$ cat config.mk
export PLATFORM = asap7
export DESIGN_NAME = stopwatch_counter
export DESIGN_NICKNAME = d
export VERILOG_FILES = /design/src/rtl/stopwatch_pkg.sv /design/src/rtl/bcd_digit.sv /design/src/rtl/stopwatch_counter.sv
export SDC_FILE = /design/constraint.sdc
export NUM_CORES = 1
export LEC_CHECK = 0
export ABC_AREA = 1
export BUFFER_PORTS_ARGS = -buffer_cell BUFx2_ASAP7_75t_R
export CAP_MARGIN = 20
export CORE_MARGIN = 1
export CORE_UTILIZATION = 55
export CORNER = TC
export CTS_BUF_LIST = BUFx4_ASAP7_75t_R BUFx8_ASAP7_75t_R
export CTS_CLUSTER_DIAMETER = 5
export DETAILED_ROUTE_END_ITERATION = 8
export GPL_TIMING_DRIVEN = 0
export PLACE_DENSITY_LB_ADDON = 0.2
export SLEW_MARGIN = 20
export SYNTH_ARGS = -nofsm -noshare
export SYNTH_HDL_FRONTEND = slang
export SYNTH_HIERARCHICAL = 1
export SYNTH_MINIMUM_KEEP_SIZE = 0
export SYNTH_SLANG_ARGS = --single-unit
$ cat constraint.sdc
# times in ps, capacitances in fF
create_clock -name clk -period 710 [get_ports clk]
set_clock_uncertainty 20 [all_clocks]
set_input_delay 142 -clock clk [delete_from_list [all_inputs] [get_ports clk]]
set_output_delay 142 -clock clk [all_outputs]
set_load 2 [all_outputs]
$ cat src/rtl/stopwatch_pkg.sv
// Shared types and constants for the mm:ss.cc stopwatch.
// Optional lap hold is enabled by defining STOPWATCH_LAP_EN.
package stopwatch_pkg;

  typedef logic [3:0] bcd_t;

  typedef enum logic [1:0] {
    IDLE  = 2'd0,
    RUN   = 2'd1,
    PAUSE = 2'd2
  } sw_state_t;

  localparam bcd_t DIGIT_MAX_UNITS = 4'd9;
  localparam bcd_t DIGIT_MAX_TENS  = 4'd5;

  typedef struct packed {
    bcd_t m_hi;
    bcd_t m_lo;
    bcd_t s_hi;
    bcd_t s_lo;
    bcd_t cs_hi;
    bcd_t cs_lo;
  } sw_time_t;

  // start_stop walks IDLE->RUN->PAUSE->RUN->...
  function automatic sw_state_t ss_next(
    input sw_state_t s
  );
    unique case (s)
      IDLE:    ss_next = RUN;
      RUN:     ss_next = PAUSE;
      PAUSE:   ss_next = RUN;
      default: ss_next = IDLE;
    endcase
  endfunction

endpackage

$ cat src/rtl/bcd_digit.sv
// One decimal digit with modulus MAX+1 and ripple carry out.
// Values above MAX (never expected) wrap to 0 on the next inc.
module bcd_digit
  import stopwatch_pkg::*;
#(
  parameter bcd_t MAX = DIGIT_MAX_UNITS
) (
  input  logic clk,
  input  logic rst_n,
  input  logic clr,
  input  logic inc,
  output bcd_t q,
  output logic carry
);

  bcd_t val;
  logic at_max;

  assign at_max = (val >= MAX);
  assign carry  = inc & at_max;
  assign q      = val;

  // Count on inc, wrap at MAX, clear wins over inc.
  always_ff @(posedge clk or negedge rst_n) begin
    if (!rst_n) begin
      val <= '0;
    end else if (clr) begin
      val <= '0;
    end else if (inc) begin
      val <= at_max ? bcd_t'(0) : val + 1'b1;
    end
  end

endmodule

$ cat src/rtl/stopwatch_counter.sv
// mm:ss.cc stopwatch with 1/100 s prescaler and BCD digit chain.
// Define STOPWATCH_LAP_EN to enable the lap (display hold) feature.
module stopwatch_counter
  import stopwatch_pkg::*;
#(
  parameter int CLK_PER_TICK = 100000
) (
  input  logic clk,
  input  logic rst_n,
  input  logic start_stop,
  input  logic clear,
  input  logic lap,
  output bcd_t cs_lo,
  output bcd_t cs_hi,
  output bcd_t s_lo,
  output bcd_t s_hi,
  output bcd_t m_lo,
  output bcd_t m_hi,
  output logic running,
  output logic overflow,
  output logic lap_active
);

  localparam int PW = $clog2(CLK_PER_TICK);
  localparam logic [PW-1:0] PRESC_LAST =
    PW'(CLK_PER_TICK - 1);

  sw_state_t      state;
  sw_state_t      state_d;
  logic [PW-1:0]  presc;
  logic           tick;
  logic           wrap;
  sw_time_t       live;
  sw_time_t       display;

  logic c_cs_lo;
  logic c_cs_hi;
  logic c_s_lo;
  logic c_s_hi;
  logic c_m_lo;

  // Next state: clear dominates, otherwise start_stop toggles.
  always_comb begin
    state_d = state;
    if (clear) begin
      state_d = IDLE;
    end else if (start_stop) begin
      state_d = ss_next(state);
    end
  end

  // State and registered running flag.
  always_ff @(posedge clk or negedge rst_n) begin
    if (!rst_n) begin
      state   <= IDLE;
      running <= 1'b0;
    end else begin
      state   <= state_d;
      running <= (state_d == RUN);
    end
  end

  assign tick = (state == RUN) && (presc == PRESC_LAST);

  // Prescaler advances only in RUN and holds in PAUSE.
  always_ff @(posedge clk or negedge rst_n) begin
    if (!rst_n) begin
      presc <= '0;
    end else if (clear) begin
      presc <= '0;
    end else if (state == RUN) begin
      presc <= tick ? '0 : presc + 1'b1;
    end
  end

  bcd_digit #(.MAX(DIGIT_MAX_UNITS)) u_cs_lo (
    .clk   (clk),
    .rst_n (rst_n),
    .clr   (clear),
    .inc   (tick),
    .q     (live.cs_lo),
    .carry (c_cs_lo)
  );

  bcd_digit #(.MAX(DIGIT_MAX_UNITS)) u_cs_hi (
    .clk   (clk),
    .rst_n (rst_n),
    .clr   (clear),
    .inc   (c_cs_lo),
    .q     (live.cs_hi),
    .carry (c_cs_hi)
  );

  bcd_digit #(.MAX(DIGIT_MAX_UNITS)) u_s_lo (
    .clk   (clk),
    .rst_n (rst_n),
    .clr   (clear),
    .inc   (c_cs_hi),
    .q     (live.s_lo),
    .carry (c_s_lo)
  );

  bcd_digit #(.MAX(DIGIT_MAX_TENS)) u_s_hi (
    .clk   (clk),
    .rst_n (rst_n),
    .clr   (clear),
    .inc   (c_s_lo),
    .q     (live.s_hi),
    .carry (c_s_hi)
  );

  bcd_digit #(.MAX(DIGIT_MAX_UNITS)) u_m_lo (
    .clk   (clk),
    .rst_n (rst_n),
    .clr   (clear),
    .inc   (c_s_hi),
    .q     (live.m_lo),
    .carry (c_m_lo)
  );

  bcd_digit #(.MAX(DIGIT_MAX_TENS)) u_m_hi (
    .clk   (clk),
    .rst_n (rst_n),
    .clr   (clear),
    .inc   (c_m_lo),
    .q     (live.m_hi),
    .carry (wrap)
  );

  // Overflow is sticky until clear or reset.
  always_ff @(posedge clk or negedge rst_n) begin
    if (!rst_n) begin
      overflow <= 1'b0;
    end else if (clear) begin
      overflow <= 1'b0;
    end else if (wrap) begin
      overflow <= 1'b1;
    end
  end

`ifdef STOPWATCH_LAP_EN
  logic     lap_q;
  sw_time_t snap;
  logic     lap_toggle;
  logic     lap_release;

  assign lap_toggle  = lap && !clear && (state == RUN);
  assign lap_release = lap && !clear && (state == PAUSE)
                       && lap_q;

  // Lap hold: snapshot the shown time when the hold starts.
  always_ff @(posedge clk or negedge rst_n) begin
    if (!rst_n) begin
      lap_q <= 1'b0;
      snap  <= '0;
    end else if (clear) begin
      lap_q <= 1'b0;
    end else if (lap_toggle) begin
      lap_q <= ~lap_q;
      if (!lap_q) begin
        snap <= live;
      end
    end else if (lap_release) begin
      lap_q <= 1'b0;
    end
  end

  assign lap_active = lap_q;
  assign display    = lap_q ? snap : live;
`else
  logic unused_lap;

  assign unused_lap = lap;
  assign lap_active = 1'b0;
  assign display    = live;
`endif

  assign cs_lo = display.cs_lo;
  assign cs_hi = display.cs_hi;
  assign s_lo  = display.s_lo;
  assign s_hi  = display.s_hi;
  assign m_lo  = display.m_lo;
  assign m_hi  = display.m_hi;

endmodule

==> flow_summary.ini, run 1 <==
[synth]
synth_cell_types = 34
yosysTopAreaCellShare_pct = 34.12
netlist_instances = 346
ys_seq_area_share_pct = 34.12
yosysWarnings = 38
postSynthAreaPerCell_um2 = 0.1381
synth_top_area_cell = DFFASRHQNx1
netlist_area_um2 = 47.78
synthTopCellsByArea = DFFASRHQNx1 (34%), NOR2x1 (7.9%), NOR2x2 (7.3%)
ys_seq_elements = 43

[min_path]
hold_path.class = flip-flop to flip-flop
hp-start = overflow$_DFFE_PN0P_

[final_layout]
antenna_cells = 0
final_cell_mix = NOR2x1 (43), DFFASRHQNx1 (43), TIEHIx1 (43)
nNetsFinal = 421
layout-drive-gt1-share_pct = 32.21
synthToLayoutAreaGrowth_pct = 13.00

[clock_tree]
cts_max_path_buffers = 2
clk_pin_slew_ps = 23
clock-sinks = 43
cts_setup_buffers = 0
cts_tree = done
cts_resized = 0
clk_latency_ps = 56
cts_hold_buf = 0
cts_root_buf = BUFx4
htreeDepth = 2
cts_buffers = 5

[worst_setup_path]
crit_arrival_ps = 570
r2r-start = state[0]$_DFF_PN0_
cp-start-kind = flip-flop
critPathCaptureType = flip-flop
critical_path_class = flip-flop to flip-flop
endpoint = u_m_hi/q[1]$_DFFE_PN0P_
r2r_cells = 17
rrSetupSlack_ps = 160
critPathLaunch = state[0]$_DFF_PN0_
crit_fanout = 9
required_ps = 731
timing.rr.end = u_m_hi/q[1]$_DFFE_PN0P_

[status]
status = finished, final reports clean

[global_routing]
grt_pass1_wl_um = 1187
track_usage_pct = 7.085
grt_max_degree = 44
grt_pass1_vias = 2724
overflow = 0

[floorplan]
start_util_pct = 56.04
rows = 34
die_width_um = 11.32
die_h_um = 11.32
fp.coreArea_um2 = 85.26
dieArea_um2 = 128.1
num_io_pins = 32

[routing]
ant_nets = 0
avgRoutedWirePerCell_um = 1.417
wirelength_m2_um = 266
vias = 2880
wl_m4_um = 41
wl_um = 686
drtIter0Drc = 78
drc_errors = 0
routed_via_density = 5.950
drt_first_pass_iters = 2
dr_wl_m3_um = 354

[timing]
rsz0062_at_grt = no
layout_min_cycle_time_ps = 549.7
drv_slew = 0
tightest_slew_ps = 190.6
clock.fmax_mhz = 1819
setup-tns-final_ps = 0
setup_violations = 0
final.period_utilization_pct = 77.43
hold_violations = 0
relSlewSlack_pct = 40.43

[place]
place.gp.congestion = 0.5063
hpwl_um = 555
io_buffers = 27

[power_and_ir_drop]
powerDensity_nw_per_um2 = 1718
p_total_mw = 0.09278
leakage_nw = 39.71
peakVddDrop_mv = 0.9745

[flow_run]
cap_violations = 0
[kinds of logic after synthesis]
logic type / count (synthesis) / synth area share [%]
other: 10 / 0.9155
buffers and inverters: 70 / 9.155
AND/OR/NAND/NOR: 157 / 38.30
AO/OA/AOI/OAI: 56 / 14.16
flip-flops: 43 / 34.12
XOR/XNOR: 10 / 3.357
[worst max-delay path, cell delays in order, from the launching register on]
cell and delay [ps]:
DFFASRHQNx1 91, NOR2x2 42, AND3x1 34, AND5x1 52, INVx1 17, NOR2x1 26, INVx1 15, NOR2x1 26
INVx1 16, NOR2x1 32, NAND2x2 16, NOR2x1 24, INVx1 15, NOR2x1 32, NOR2x1 27, OAI21x1 19
NAND2x1 13, NOR2x1 11
[Yosys cell counts]
library cell / n
NOR2x2: 24
OA21x2: 4
NAND2x1: 28
BUFx6f: 2
AND3x2: 3
AND4x1: 3
NOR2x1: 43
BUFx3: 1
INVx2: 9
AND3x1: 7
DFFASRHQNx1: 43
AOI221x1: 1
NAND2x2: 19
NAND3x1: 18
XOR2x2: 10
AND5x1: 1
NAND3x2: 1
AO21x1: 3
INVx3: 1
BUFx2: 3
TIEHIx1: 7
AOI211x1: 3
OR3x1: 1
OAI22x1: 4
AND2x2: 5
AOI21x1: 17
INVx4: 12
NOR3x1: 3
OA211x2: 1
NOR3x2: 1
INVx1: 38
OAI21x1: 23
INVx6: 4
TIELOx1: 3
[final cells by class]
type	count	area, µm²
clock inverter	1	0.07290
fill	464	31.27
clock buffer	6	0.6124
timing repair buffer	27	1.968
inverter	64	3.776
sequential	43	16.30
multi-input combinational	223	26.67
tie	46	2.012
buffer	6	0.5978
tap	68	1.983
[per-layer routing]
metal,GRT usage (%),vias up,share of wire [%]
M1,-,1157,-
M6,0,0,0
M5,2.099,0,3.4
M2,16.05,1611,39
M3,14.66,89,52
M4,1.767,23,6.0
M7,0,-,0
[worst min path at each step]
stage / cells after the start / end
2_1_floorplan: 1 / presc[14]$_DFFE_PN0P_
3_3_place_gp: 2 / overflow$_DFFE_PN0P_
3_5_place_dp: 2 / overflow$_DFFE_PN0P_
4_1_cts: 2 / overflow$_DFFE_PN0P_
5_1_grt: 2 / overflow$_DFFE_PN0P_
6_report: 2 / overflow$_DFFE_PN0P_
[power breakdown]
| group | leakage (nW) | switching (mW) | internal, mW | total (mW) |
|---|---|---|---|---|
| registers | 6.09 | 0.00107 | 0.0400 | 0.0410 |
| logic | 32.8 | 0.0107 | 0.00321 | 0.0139 |
| clock network | 0.793 | 0.0220 | 0.0159 | 0.0378 |
[sequential cells by signal, indices dropped and copies added, names as in the netlist]
signal	flops
running	1
u_s_lo/q	4
u_s_hi/q	3
overflow	1
u_cs_hi/q	4
u_cs_lo/q	4
state	2
u_m_lo/q	4
u_m_hi/q	3
presc	17
[through the flow]
stage / hold WS (ps) / cell area [µm²] / worst slack (ps) / instances / utilization (%)
2_1_floorplan: 50.45 / 49.35 / 197.5 / 382 / -
3_3_place_gp: 51.37 / 53.30 / 163.9 / 477 / 62.52
3_5_place_dp: 52.66 / 53.30 / 162.2 / 477 / 62.52
4_1_cts: 51.61 / 53.99 / 161.4 / 484 / 63.32
5_1_grt: 52.62 / 53.99 / 137.0 / 484 / 63.32
6_report: 51.41 / 53.99 / 160.3 / 484 / 63.32
No activity file was read; power rests on OpenSTA's default activity.
==> run 2, diff against run 1 <==
ABC_AREA = 0   (was 1)
clock period = 549 ps   (was 710 ps; I/O delays follow)
==> flow_summary.ini, run 2 <==
[status]
status = finished, final reports clean

[worst_setup_path]
crit_fanout = 9
cp-start-kind = flip-flop
crit_arrival_ps = 555
critical_path_class = flip-flop to flip-flop
required_ps = 571
critPathCaptureType = flip-flop

[clock_tree]
clk_latency_ps = 58
cts_tree = done
cts_hold_buf = 0
cts_buffers = 5
htreeDepth = 2
cts_root_buf = BUFx4
clk_pin_slew_ps = 27
clock-sinks = 43
cts_max_path_buffers = 2

[floorplan]
die_width_um = 10.54
dieArea_um2 = 111.1
num_io_pins = 32
fp.coreArea_um2 = 70.96
die_h_um = 10.54
start_util_pct = 56.52
rows = 31

[power_and_ir_drop]
leakage_nw = 43.52
powerDensity_nw_per_um2 = 2442
p_total_mw = 0.1177
peakVddDrop_mv = 1.319

[routing]
vias = 2850
drt_first_pass_iters = 2
ant_nets = 0
drc_errors = 0
wl_um = 700
routed_via_density = 6.522
drtIter0Drc = 81
avgRoutedWirePerCell_um = 1.602

[place]
placed_cells = 411
place.gp.congestion = 0.5321
hpwl_um = 473.1
io_buffers = 27
placed_area_um2 = 45.52

[global_routing]
busiest_layer = M2
grt_use_m2_pct = 17.38
overflow = 0
grt_max_degree = 44
grt_pass1_vias = 2655
grt_pass1_wl_um = 1156
use_m3_pct = 16.54
track_usage_pct = 7.931
use_m4_pct = 2.848

[synth]
async_flop_share_pct = 100.0
synth_ff_type = DFFASRHQNx1
ys_top_cells_by_count = DFFASRHQNx1 (43), INVx1 (30), NOR2x1 (23)
netlist_instances = 286
synth_top_area_cell = DFFASRHQNx1
synthTopCellsByArea = DFFASRHQNx1 (41%), NOR2x1 (5.0%), AND2x2 (4.4%)
postSynthAreaPerCell_um2 = 0.1402
ys_seq_elements = 43
synth_cell_types = 31
yosysTopAreaCellShare_pct = 40.64
ys_seq_area_share_pct = 40.64
yosys.cell_count.top_type = DFFASRHQNx1
netlist_area_um2 = 40.11
yosysWarnings = 38

[timing]
hold_violations = 0
setup-tns-final_ps = 0
setup_violations = 0
layout_min_cycle_time_ps = 532.6
tightest_slew_ps = 188.2
clock.fmax_mhz = 1877
rsz0062_at_grt = no
drv_slew = 0
final.period_utilization_pct = 97.02
relSlewSlack_pct = 41.19

[min_path]
hold_path.class = flip-flop to flip-flop

[final_layout]
largest_reg_flops = 17
fin_util_pct = 67.89
layout-drive-gt1-share_pct = 39.73
final_cell_mix = DFFASRHQNx1 (43), TIEHIx1 (43), BUFx2 (31)
fillCellCount = 404
regMostFlops = presc
fin_cells = 437
nNetsFinal = 379
finalInstanceArea_um2 = 48.17
synthToLayoutAreaGrowth_pct = 20.10
antenna_cells = 0

[flow_run]
cap_violations = 0
## run 2: changes by cell type after synthesis, sizes merged, moves of 8 or more
| cell | delta |
|---|---|
| AOI21 | -13 |
| OR4 | +13 |
| NOR2 | -44 |
| OR3 | +9 |
| NAND2 | -44 |
| OAI21 | -18 |
| AO21 | +10 |
| NAND3 | -13 |
| AND2 | +16 |
| INV | -20 |
| OA21 | +8 |
| BUF | +11 |
## run 2: cell families after synthesis
logic type	share of synthesized area (%)
AO/OA/AOI/OAI	14.76
XOR/XNOR	4.398
buffers and inverters	10.87
flip-flops	40.64
other	1.091
AND/OR/NAND/NOR	28.24
## run 2: final timing paths
path / cells past startpoint / endpoint / from / slack (ps)
setup / recovery: 18 / overflow$_DFFE_PN0P_ / presc[7]$_DFFE_PN0P_ / 16
hold / removal: 2 / overflow$_DFFE_PN0P_ / overflow$_DFFE_PN0P_ / 54
setup reg to reg: 18 / overflow$_DFFE_PN0P_ / presc[7]$_DFFE_PN0P_ / 16
hold reg to reg: 2 / overflow$_DFFE_PN0P_ / overflow$_DFFE_PN0P_ / 54
max in group asynchronous: 1 / u_m_lo/q[3]$_DFFE_PN0P_ / rst_n / 406
min in group asynchronous: 1 / u_cs_lo/q[3]$_DFFE_PN0P_ / rst_n / 63
## run 2: worst max-delay path, stage by stage (launching register included)
cell	delay, ps
DFFASRHQNx1	67
INVx1	17
AND5x1	46
AND4x1	38
BUFx6f	19
AND3x1	27
BUFx6f	21
AND3x4	28
BUFx6f	21
AND3x4	31
INVx1	11
AO21x1	27
NOR2x1	14
BUFx6f	19
AND3x2	32
INVx1	13
AO21x1	27
NOR2x1	11
OA21x2	22
## run 2: per-layer routing
| metal | vias to the layer above | share of wire [%] | wire length (µm) |
|---|---|---|---|
| M5 | 0 | 1.6 | 11 |
| M6 | 0 | 0 | 0 |
| M4 | 18 | 8.0 | 56 |
| M1 | 1094 | - | - |
| M7 | - | 0 | 0 |
| M3 | 153 | 52 | 364 |
| M2 | 1585 | 38 | 268 |
## run 2: final cells by class
| class | instances | area [µm²] | share of cell area (%) |
|---|---|---|---|
| sequential | 43 | 16.30 | 33.84 |
| clock buffer | 5 | 0.5103 | 1.059 |
| timing repair buffer | 45 | 3.543 | 7.355 |
| clock inverter | 3 | 0.2333 | 0.4843 |
| tie | 46 | 2.012 | 4.177 |
| inverter | 44 | 2.377 | 4.933 |
| multi-input combinational | 172 | 19.26 | 39.98 |
| buffer | 17 | 2.129 | 4.419 |
| tap | 62 | 1.808 | 3.753 |
## run 2: power breakdown
group | total [mW] | switching (mW) | internal [mW]
registers | 0.0523 | 0.000473 | 0.0518
logic | 0.0135 | 0.00973 | 0.00378
clock network | 0.0518 | 0.0330 | 0.0188
## run 2: metrics by stage
step,worst slack (ps),hold slack [ps]
after floorplan,1.684,51.74
after global placement,-30.53,53.85
after detailed placement,-33.89,54.50
after CTS,3.565,53.94
after global routing,4.682,56.20
final,16.36,53.73
## run 2: repair_timing
| item | CTS | global route |
|---|---|---|
| setup buffers | 14 | 4 |
| hold endpoints to repair | 0 | 0 |
| pin swaps | 1 | 2 |
| gates resized for setup | 5 | 2 |
| setup endpoints to repair | 6 | 3 |
==> run 3, diff against run 2 <==
clock period = 440 ps   (was 549 ps; I/O delays follow)
==> flow_summary.ini, run 3 (same netlist as run 2, synthesis figures left out) <==
[final_layout]
antenna_cells = 0
final_cell_mix = DFFASRHQNx1 (43), TIEHIx1 (43), BUFx2 (31)
nNetsFinal = 380
synthToLayoutAreaGrowth_pct = 20.68
fillCellCount = 398
fin_cells = 437
largest_reg_flops = 17
layout-drive-gt1-share_pct = 40.53
regMostFlops = presc

[routing]
vias = 2845
ant_nets = 0
drc_errors = 0
wl_um = 683
wirelength_m2_um = 255
wl_m4_um = 59
routed_via_density = 6.510
avgRoutedWirePerCell_um = 1.563
drt_first_pass_iters = 4
dr_wl_m3_um = 352
drtIter0Drc = 93

[global_routing]
track_usage_pct = 7.644
grt_max_degree = 44
grt_pass1_wl_um = 1128
overflow = 0
grt_pass1_vias = 2555

[clock_tree]
clk_latency_ps = 56
cts_buffers = 5
cts_root_buf = BUFx4
clk_pin_slew_ps = 25
htreeDepth = 2
clock-sinks = 43
cts_max_path_buffers = 2
cts_tree = done
cts_hold_buf = 0

[flow_run]
cap_violations = 0

[floorplan]
num_io_pins = 32
rows = 31
start_util_pct = 56.52
dieArea_um2 = 111.1
die_width_um = 10.54
die_h_um = 10.54
fp.coreArea_um2 = 70.96

[worst_setup_path]
r2r_cells = 14
critPathCaptureType = flip-flop
critical_path_class = flip-flop to flip-flop
critPathMaxStageDelay_ps = 68
path_cells = AND2x2 > AND5x2 > AND4x1 > AND3x1 > AND3x4 > AND3x4 > INVx3 > AO21x1 > NOR2x1 > AND3x4 > INVx2 > AO21x1 > NOR2x1 > OA21x2
timing.rr.end = overflow$_DFFE_PN0P_
slowest_stage = DFFASRHQNx1
cp_common_cell = AND3x4
crit_arrival_ps = 476
required_ps = 461
cp-start-kind = flip-flop
rrSetupSlack_ps = -15
critPathLaunch = presc[13]$_DFFE_PN0P_
r2r-start = presc[13]$_DFFE_PN0P_
crit_fanout = 4
endpoint = overflow$_DFFE_PN0P_

[place]
io_buffers = 27
placed_cells = 411
hpwl_um = 458.9
place.gp.congestion = 0.5284

[timing]
rsz0062_at_grt = yes
relSlewSlack_pct = 38.41
final.period_utilization_pct = 103.4
clock.fmax_mhz = 2197
drv_slew = 0
hold_violations = 0
setup_violations = 6
tightest_slew_ps = 197.1
setup_slack_ps = -15.07
layout_min_cycle_time_ps = 455.1
worst_hold_slack_ps = 41.27

[power_and_ir_drop]
powerDensity_nw_per_um2 = 2975
leakage_nw = 43.61
peakVddDrop_mv = 1.082

[status]
failed_checks = negative setup slack
status = complete, but fails checks

[min_path]
hold_path.class = input pin to asynchronous set/reset pin
run 3: cell count changes in the layout (fill, tap and decap cells not counted), moves of 2 or more:
| cell | previous run | this run |
|---|---|---|
| BUFx3 | 19 | 22 |
| BUFx6f | 12 | 10 |
| INVx3 | 0 | 2 |
| INVx4 | 10 | 8 |
| INVx1 | 29 | 27 |
run 3: worst min path at each step:
stage                         start                  endpoint  slack [ps]
3_3_place_gp   overflow$_DFFE_PN0P_      overflow$_DFFE_PN0P_          53
6_report                      rst_n  u_cs_lo/q[1]$_DFFE_PN0P_          41
3_5_place_dp   overflow$_DFFE_PN0P_      overflow$_DFFE_PN0P_          53
5_1_grt                       rst_n  u_cs_lo/q[1]$_DFFE_PN0P_          44
2_1_floorplan                 rst_n      overflow$_DFFE_PN0P_          47
4_1_cts                  start_stop        state[1]$_DFF_PN0_          43
run 3: where the power goes:
group	switching [mW]	internal [mW]	total, mW	leakage [nW]
combinational	0.0122	0.00485	0.0171	36.7
sequential	0.000605	0.0647	0.0653	6.08
clock	0.0360	0.0256	0.0616	0.793
total	0.0488	0.0952	0.144	43.6
run 3: what timing repair did:
action	CTS	global route
setup buffers	17	6
pin swaps	6	6
gates resized for setup	5	4
endpoints found under the setup margin	9	8
run 3: critical path, delay by kind of cell (launching register included):
family | cells | cell delay [ps]
buf+inv | 2 | 15
compound gates | 3 | 72
simple gates | 9 | 261
flops | 1 | 68
run 3: area by class of cell:
class | instances | area [µm²] | share of cell area, %
repair buffers | 50 | 4.097 | 8.464
multi-input cells | 172 | 19.54 | 40.36
tie cells | 46 | 2.012 | 4.157
clock inverters | 1 | 0.07290 | 0.1506
well taps | 62 | 1.808 | 3.735
inverters | 44 | 2.420 | 5.000
flip-flops and latches | 43 | 16.30 | 33.67
clock buffers | 6 | 0.6124 | 1.265
plain buffers | 13 | 1.545 | 3.193
run 3: layer usage:
layer | vias up | part of all wire [%] | track usage (%)
M1 | 1095 | - | -
M2 | 1568 | 37 | 18.16
M3 | 157 | 52 | 15.31
M4 | 25 | 8.6 | 2.008
M5 | 0 | 2.3 | 1.748
M6 | 0 | 0 | 0
M7 | - | 0 | 0
run 3: stage by stage:
stage	util [%]	worst slack (ps)	area, µm²	TNS, ps	power, mW
floorplan	-	-82.26	42.06	-475.0	0.07802
global placement	64.60	-108.4	45.84	-672.9	0.08296
detailed placement	64.60	-107.3	45.84	-670.6	0.08297
CTS	68.03	-63.07	48.27	-405.1	0.1442
global route	68.21	-29.50	48.41	-149.9	0.1487
finish	68.21	-15.07	48.41	-53.10	0.1440
